## config.mk

```make
export PLATFORM = ihp-sg13g2
export DESIGN_NAME = pipeline_hazard_ctrl
export DESIGN_NICKNAME = d
export VERILOG_FILES = /design/src/rtl/pipeline_hazard_ctrl_pkg.sv /design/src/rtl/hazard_scoreboard.sv /design/src/rtl/pipeline_hazard_ctrl.sv
export SDC_FILE = /design/constraint.sdc
export NUM_CORES = 1
export LEC_CHECK = 0
export BUFFER_PORTS_ARGS = -buffer_cell sg13g2_buf_2
export CORE_MARGIN = 20
export CORE_UTILIZATION = 30
export CTS_CLUSTER_SIZE = 4
export DETAILED_ROUTE_END_ITERATION = 8
export HOLD_SLACK_MARGIN = 0.15
export PLACE_DENSITY = 0.48
export SLEW_MARGIN = 10
export SYNTH_ARGS = -nofsm -noshare
export SYNTH_HDL_FRONTEND = slang
export SYNTH_SLANG_ARGS = --single-unit
```

## constraint.sdc

```tcl
create_clock -name clk -period 2 [get_ports clk]
set_input_delay 0.2 -clock clk [delete_from_list [all_inputs] [get_ports clk]]
set_output_delay 0.2 -clock clk [all_outputs]
set_load 0.1 [all_outputs]
```

## src/rtl/pipeline_hazard_ctrl_pkg.sv

```systemverilog
// Shared types and constants for the decode-stage hazard controller.
package pipeline_hazard_ctrl_pkg;

  localparam int unsigned NUM_REGS_DEFAULT = 32;
  localparam int unsigned REG_IDX_W        = 5;

  typedef enum logic [1:0] {
    INIT     = 2'd0,
    RUN      = 2'd1,
    MEM_WAIT = 2'd2
  } hazard_state_t;

endpackage

```

## src/rtl/hazard_scoreboard.sv

```systemverilog
// Pending-write scoreboard: one bit per architectural register, x0 never set.
module hazard_scoreboard
  import pipeline_hazard_ctrl_pkg::*;
#(
  parameter int unsigned NUM_REGS = NUM_REGS_DEFAULT
) (
  input  logic                 clk,
  input  logic                 rst_n,
  input  logic                 set_en,
  input  logic [REG_IDX_W-1:0] set_idx,
  input  logic                 clr_en,
  input  logic [REG_IDX_W-1:0] clr_idx,
  input  logic [REG_IDX_W-1:0] rs1_idx,
  input  logic [REG_IDX_W-1:0] rs2_idx,
  input  logic [REG_IDX_W-1:0] rd_idx,
  output logic                 rs1_pend,
  output logic                 rs2_pend,
  output logic                 rd_pend
);

  logic [NUM_REGS-1:0] pending_q;
  logic [NUM_REGS-1:0] pending_d;

  // Next pending vector: clear first so a same-register set wins.
  always_comb begin
    pending_d = pending_q;
    if (clr_en && (clr_idx != '0)) pending_d[clr_idx] = 1'b0;
    if (set_en && (set_idx != '0)) pending_d[set_idx] = 1'b1;
  end

  // Pending register with asynchronous clear.
  always_ff @(posedge clk or negedge rst_n) begin
    if (!rst_n) pending_q <= '0;
    else        pending_q <= pending_d;
  end

  // Combinational lookups on the registered bits (no WB bypass).
  always_comb begin
    rs1_pend = pending_q[rs1_idx];
    rs2_pend = pending_q[rs2_idx];
    rd_pend  = pending_q[rd_idx];
  end

endmodule

```

## src/rtl/pipeline_hazard_ctrl.sv

```systemverilog
// Decode-stage sequencer: issue/stall/squash decisions, memory freeze, stall counter.
module pipeline_hazard_ctrl
  import pipeline_hazard_ctrl_pkg::*;
#(
  parameter int unsigned NUM_REGS = NUM_REGS_DEFAULT,
  parameter int unsigned CNT_W    = 32
) (
  input  logic                 clk,
  input  logic                 reset,
  input  logic                 id_valid,
  input  logic [REG_IDX_W-1:0] id_rs1,
  input  logic [REG_IDX_W-1:0] id_rs2,
  input  logic [REG_IDX_W-1:0] id_rd,
  input  logic                 id_use_rs1,
  input  logic                 id_use_rs2,
  input  logic                 id_reg_write,
  input  logic                 wb_valid,
  input  logic [REG_IDX_W-1:0] wb_rd,
  input  logic                 ex_branch_taken,
  input  logic                 mem_busy,
  output logic                 stall_if,
  output logic                 stall_id,
  output logic                 bubble_ex,
  output logic                 flush_id,
  output logic                 issue,
  output logic                 freeze,
  output logic [CNT_W-1:0]     stall_count
);

  hazard_state_t    state_q, state_d;
  logic [CNT_W-1:0] stall_count_q, stall_count_d;
  logic             rs1_pend, rs2_pend, rd_pend;
  logic             hazard;

  hazard_scoreboard #(
    .NUM_REGS (NUM_REGS)
  ) u_scoreboard (
    .clk      (clk),
    .rst_n    (reset),
    .set_en   (issue && id_reg_write),
    .set_idx  (id_rd),
    .clr_en   (wb_valid),
    .clr_idx  (wb_rd),
    .rs1_idx  (id_rs1),
    .rs2_idx  (id_rs2),
    .rd_idx   (id_rd),
    .rs1_pend (rs1_pend),
    .rs2_pend (rs2_pend),
    .rd_pend  (rd_pend)
  );

  // RAW on either source or WAW on the destination against in-flight writers.
  always_comb begin
    hazard = id_valid && ((rs1_pend && id_use_rs1) ||
                          (rs2_pend && id_use_rs2) ||
                          (rd_pend  && id_reg_write));
  end

  // Next-state and control outputs.
  // RUN and MEM_WAIT share one branch: MEM_WAIT with mem_busy low is evaluated as RUN.
  always_comb begin
    state_d   = state_q;
    stall_if  = 1'b0;
    stall_id  = 1'b0;
    bubble_ex = 1'b0;
    flush_id  = 1'b0;
    issue     = 1'b0;
    freeze    = 1'b0;
    unique case (state_q)
      RUN, MEM_WAIT: begin
        if (mem_busy) begin
          freeze  = 1'b1;
          state_d = MEM_WAIT;
          if (state_q == MEM_WAIT) begin
            stall_if = 1'b1;
            stall_id = 1'b1;
          end
        end else begin
          state_d = RUN;
          if (ex_branch_taken) begin
            flush_id  = 1'b1;
            bubble_ex = 1'b1;
          end else if (hazard) begin
            stall_if  = 1'b1;
            stall_id  = 1'b1;
            bubble_ex = 1'b1;
          end else begin
            issue = id_valid;
          end
        end
      end
      default: begin
        stall_if  = 1'b1;
        flush_id  = 1'b1;
        bubble_ex = 1'b1;
        state_d   = RUN;
      end
    endcase
  end

  // Saturating stall-cycle counter.
  always_comb begin
    stall_count_d = stall_count_q;
    if (stall_id && (stall_count_q != '1)) stall_count_d = stall_count_q + CNT_W'(1);
  end

  // State and counter registers.
  always_ff @(posedge clk or negedge reset) begin
    if (!reset) begin
      state_q       <= INIT;
      stall_count_q <= '0;
    end else begin
      state_q       <= state_d;
      stall_count_q <= stall_count_d;
    end
  end

  assign stall_count = stall_count_q;

endmodule
```

# Yosys cells after proc, flatten, opt, wreduce, memory -nomap -nowiden
# Cells that the tools add are included.
# totals
regBits	66
input_bits	29
# op_classes
n_lt_le_gt_ge	6
reduce_logical	15
addsub	1
bitwise_logic	3
n_eq_ne	3
n_mux	32
# ops
operator	n
$mux W32	2
$add A32 B1 Y32 const B	1
$and A32 B32 Y32	1
$ne A32 B32 Y1 const B	1
$not A32 Y32	1
$or A32 B32 Y32	1
$lt A5 B6 Y1 const B	4
$mux W1	23
$bmux W1 S5	3
$demux W1 S5	2
$ge A5 B1 Y1 const B	2
$logic_and A1 B1 Y1	10
$reduce_bool A5 Y1	2
$mux W2	2
$eq A2 B1 Y1 const B	1
$eq A2 B2 Y1 const B	1
$logic_or A1 B1 Y1	2
$reduce_or A2 Y1	1

# Logic depth before layout (Yosys ltp)
# logic_depth
ltp_word	13
mapped_depth	14
mapped_depth_nobuf	9

# By module
# Synthesis repeated with hierarchy kept, for this count alone.
# unflattened
cells_unflattened	384
area_unflattened_um2	7230.2
# by_module_without_submodules
mod	area_each_um2	cells_per_inst	n_inst
hazard_scoreboard	4015.1	208	1
pipeline_hazard_ctrl	3215.1	176	1

# Worst setup path after synthesis
# Ideal clock, no wire load.
# synth_path
path_type	register -> register
startpoint	register stall_count_q[8] (netlist: stall_count[8])
endpoint	register stall_count_q[30] (netlist: stall_count[30])
setup_time_ns	0.127
path_stages_with_launch	11
t_arrival_ns	1.922
setup_slack_ns	-0.049
path_buffers	1
cell_sequence	dfrbpq_1 -> and4_2 -> and4_1 -> nand3_1 -> nor2_1 -> nand3_1 -> buf_4 -> nor2_2 -> nand4_1 -> o21ai_1 -> mux2_1
# synth_between
elab_chain_cells	2
# synth_lines
element	line_no	source
from (decl)	pipeline_hazard_ctrl.sv:31	logic [CNT_W-1:0] stall_count_q, stall_count_d;
from (signal assigned)	pipeline_hazard_ctrl.sv:114	stall_count_q <= stall_count_d;
branches (longest 2 deep; another with $add A32 B1 Y32)	n/a	
# Several ways; the timed one is not identified.
# A chain may end at the register's enable or synchronous reset.

# Worst setup path after layout
# layout_path
startpoint	register u_scoreboard.pending_q[23]
endpoint	output port stall_if
# layout_between
elab_chain_cells	10
# layout_lines
element	line_no	source
from (decl)	hazard_scoreboard.sv:21	logic [NUM_REGS-1:0] pending_q;
from (signal assigned)	hazard_scoreboard.sv:34	else pending_q <= pending_d;
$bmux W1 S5, on equally long branches	hazard_scoreboard.sv:39, hazard_scoreboard.sv:40	
$mux W1, on equally long branches	hazard_scoreboard.sv:39, hazard_scoreboard.sv:40	
$logic_and A1 B1 Y1, on equally long branches	pipeline_hazard_ctrl.sv:54, pipeline_hazard_ctrl.sv:55	
$logic_or A1 B1 Y1	pipeline_hazard_ctrl.sv:54	hazard = id_valid && ((rs1_pend && id_use_rs1) ||
$logic_or A1 B1 Y1 *	pipeline_hazard_ctrl.sv:55	(rs2_pend && id_use_rs2) ||
$logic_and A1 B1 Y1 *	pipeline_hazard_ctrl.sv:54	
$mux W1 *	pipeline_hazard_ctrl.sv:83	end else if (hazard) begin
$mux W1 *	pipeline_hazard_ctrl.sv:80	if (ex_branch_taken) begin
$mux W1 *	pipeline_hazard_ctrl.sv:71	if (mem_busy) begin
$mux W1 *	pipeline_hazard_ctrl.sv:69	unique case (state_q)
to (decl)	pipeline_hazard_ctrl.sv:21	output logic stall_if,
# Every way passes the cells marked *; elsewhere a longest branch is shown, timed or not. The select of a mux whose other input is x is not followed.

==> reports/summary.txt <==
Status: finished, violations left
Violations in the final reports: max-fanout violations
Antenna violation net count after detailed routing: 0
RD Place Congestion: 0.537
Cell area after placement: 0.00806 mm^2
Clock tree from TritonCTS: done
Port-buffer cells: 66
Congestion Overflow GR: 0
Final Routed Wirelength: 16,500 um
Worst-case hold slack: 194 ps
Max Fclk: 517 MHz
Pin slew with the least headroom to its limit: 315 ps
Number of violations of the max-capacitance limit: 0
Post-synth top cells: 73 x sg13g2_o21ai_1, 65 x sg13g2_dfrbpq_1, 33 x sg13g2_nand2_1, 27 x sg13g2_nand3_1, 21 x sg13g2_xor2_1
Hold Vio Cnt, Final: 0
Setup repair after global routing missed its margin: true
Worst slew slack as a fraction of its limit: 87.4%
Clock slew at the register clock pins of the worst setup and hold paths: 30 ps
Buffers from clock root to sink, at most: 2
Count of inserted antenna diode cells: 0
Setup Crit Path Kind: reg -> out
CTS H-tree lvls: 4
Slowest cell on crit path: sg13g2_dfrbpq_2
Post-synth top flop: sg13g2_dfrbpq_1
Residual DRC count: 0
Signal arrival time at the worst endpoint: 1730 ps
Power Density: 509 mW/mm^2
FF/Latch Area: 0.00322 mm^2
Required time reported for the critical path endpoint: 1800 ps
DR WL/cell: 30.1 um
Number of pins exceeding their max-slew limit in the final report: 0
First-pass GRT wire length: 25,100 um
Multi-input gate area in the final layout: 0.00365 mm^2
Count of placed standard cells including taps: 506
Dominant cell type by area after synthesis: sg13g2_dfrbpq_1
Final instance area: 0.00903 mm^2
Post-layout nets: 563
Source-to-sink clock delay at the later pin of the worst-skew pair: 290 ps
Final-report setup violation count: 0
Cells after synthesis: 427
Fill cell total of the finished layout: 1,481
Sort of element at the start of the critical path: register
Die width: 196 um
Number of distinct library cells after synthesis: 33
Clock Sinks: 65
Cell at the root of the clock tree: sg13g2_buf_8
Period utilization: 96.7%
Pin count of the biggest net entering global routing: 17
Non-filler instance count after layout: 547
Area enclosed by the die boundary: 0.0386 mm^2
Max Clock Skew: 4.34 ps
TritonRoute pass-1 iters: 4
Synthesized area per cell: 17.2 um^2
Top cells by area, synth: sg13g2_dfrbpq_1 43%, sg13g2_o21ai_1 9.0%, sg13g2_mux4_1 8.8%
CP Capture Type: output port
Class of the tightest hold or removal check: in -> reg
Antenna violations before repair: 0
Well tap count: 0
Number of vias per cell after detailed routing: 6.47
Count leader, synth: sg13g2_o21ai_1
GRT Overall Usage: 5.73%
Total CTS buffers: 17
Detailed placement HPWL: 12,800 um
Share of layout cells above drive strength 1: 21.8%
Initial DRC Count: 225
Area of the core: 0.0236 mm^2
Min Tclk post-route: 1930 ps
Post-synthesis sequential area ratio: 43.4%
Cell seen most often among critical-path stages: sg13g2_nand3_1
VDD IR max: 0.00746 V
Vias: 3,538
Die height: 196 um
Net count of the mapped netlist: 456
Initial Utilization: 31.1%
Count of standard-cell rows: 40
CP Max Fanout: 4
Number of flip-flops and latches in the synthesized netlist: 65
Number of global-route vias before repair: 3,564
Sum of negative setup slack: 0 ps
Critical Path Max Stage Delay: 200 ps
List of cells traversed by the critical path: mux4_1 -> mux2_1 -> and3_1 -> nor4_2 -> nand2b_1 -> nand3_1 -> buf_2 -> nand2_2 -> nand3_1 -> buf_16
Synthesis Warnings: 1
Top cell type's share of synthesized area: 43.4%
Layout Area Growth over Synthesis: 23.1%
Netlist area before placement: 0.00734 mm^2
Max-fanout violation count: 1
# IOs: 67
Leak pwr: 967 nW
[placed cells by master, fill, tap and decap left out, drive strengths merged]
cell type and count:
buf 132, o21ai 73, dfrbpq 65, inv 33, nand2 33, nand3 27
xor2 21, nor3 19, nand2b 19, mux4 17, nor2 17, mux2 13
nor2b 12, nand4 11, nor4 10, xnor2 8, and2 8, and4 6
dlygate4sd3 5, and3 5, a221oi 3, a22oi 3, or2 3, a21oi 2
nand3b 1, a21o 1
[cell type report]
type / instances / share of cell area, %
Clock buffer: 17 / 8.29
Clock inverter: 15 / 0.904
Inverter: 18 / 1.08
Multi-Input combinational cell: 312 / 40.4
Sequential cell: 65 / 35.6
Timing Repair Buffer: 120 / 13.6
[worst max-delay path, delay by kind of cell, from the launching register on]
family / cells / cell delay (ps)
simple gates: 6 / 650
mux: 2 / 330
buf+inv: 2 / 260
flops: 1 / 200
[cells by family (layout without fill, tap and decap cells)]
group	Yosys count	after routing	synth area share, %
XOR/XNOR	29	29	5.74
AO/OA/AOI/OAI	82	82	10.5
multiplexers	30	30	12.0
AND/OR/NAND/NOR	171	171	21.4
flip-flops	65	65	43.4
buffers and inverters	50	170	6.90
[per-stage QoR]
step | setup slack [ps] | total power, mW | util, %
2_1_floorplan | 53.2 | 2.54 | -
3_3_place_gp | 84.9 | 2.89 | 34.2
3_5_place_dp | 62.7 | 2.88 | 34.2
4_1_cts | 4.01 | 4.63 | 38.1
5_1_grt | -88.1 | 4.75 | 38.3
6_report | 65.0 | 4.60 | 38.3
[final timing paths]
kind / slack (ps) / endpoint / cells after the start / from
min: 190 / u_scoreboard.pending_q[18] / 3 / id_rd[3]
max in group asynchronous: 970 / u_scoreboard.pending_q[13] / 4 / reset
max: 70 / stall_if / 10 / u_scoreboard.pending_q[23]
min reg2reg: 290 / stall_count[6] / 1 / stall_count[6]
max reg2reg: 210 / u_scoreboard.pending_q[5] / 12 / u_scoreboard.pending_q[19]
min in group asynchronous: 490 / stall_count[3] / 2 / reset
[metal layers]
| metal | global-route usage (%) | up-vias | wire length, um |
|---|---|---|---|
| Metal1 | - | 1818 | - |
| Metal2 | 13.6 | 1645 | 8100 |
| Metal3 | 9.76 | 72 | 7890 |
| Metal4 | 0 | 3 | 435 |
| Metal5 | 0 | - | 41 |
[where the power goes]
part           switching (mW)  internal [mW]
registers              0.0661           1.89
clock network           0.494           1.22
logic                   0.565          0.363
[state kept, by name, indices dropped and copies added, names as in the netlist]
name / flops
state_q: 2
u_scoreboard.pending_q: 31
stall_count: 32
[what timing repair did]
item                                    CTS  global route
endpoints found under the setup margin    1             4
endpoints found under the hold margin     8             0
hold buffers                              5             0
pin swaps                                 1             4
setup buffers                             1             4
resized for setup                        11             8
Power figures use the tool's default switching activity.
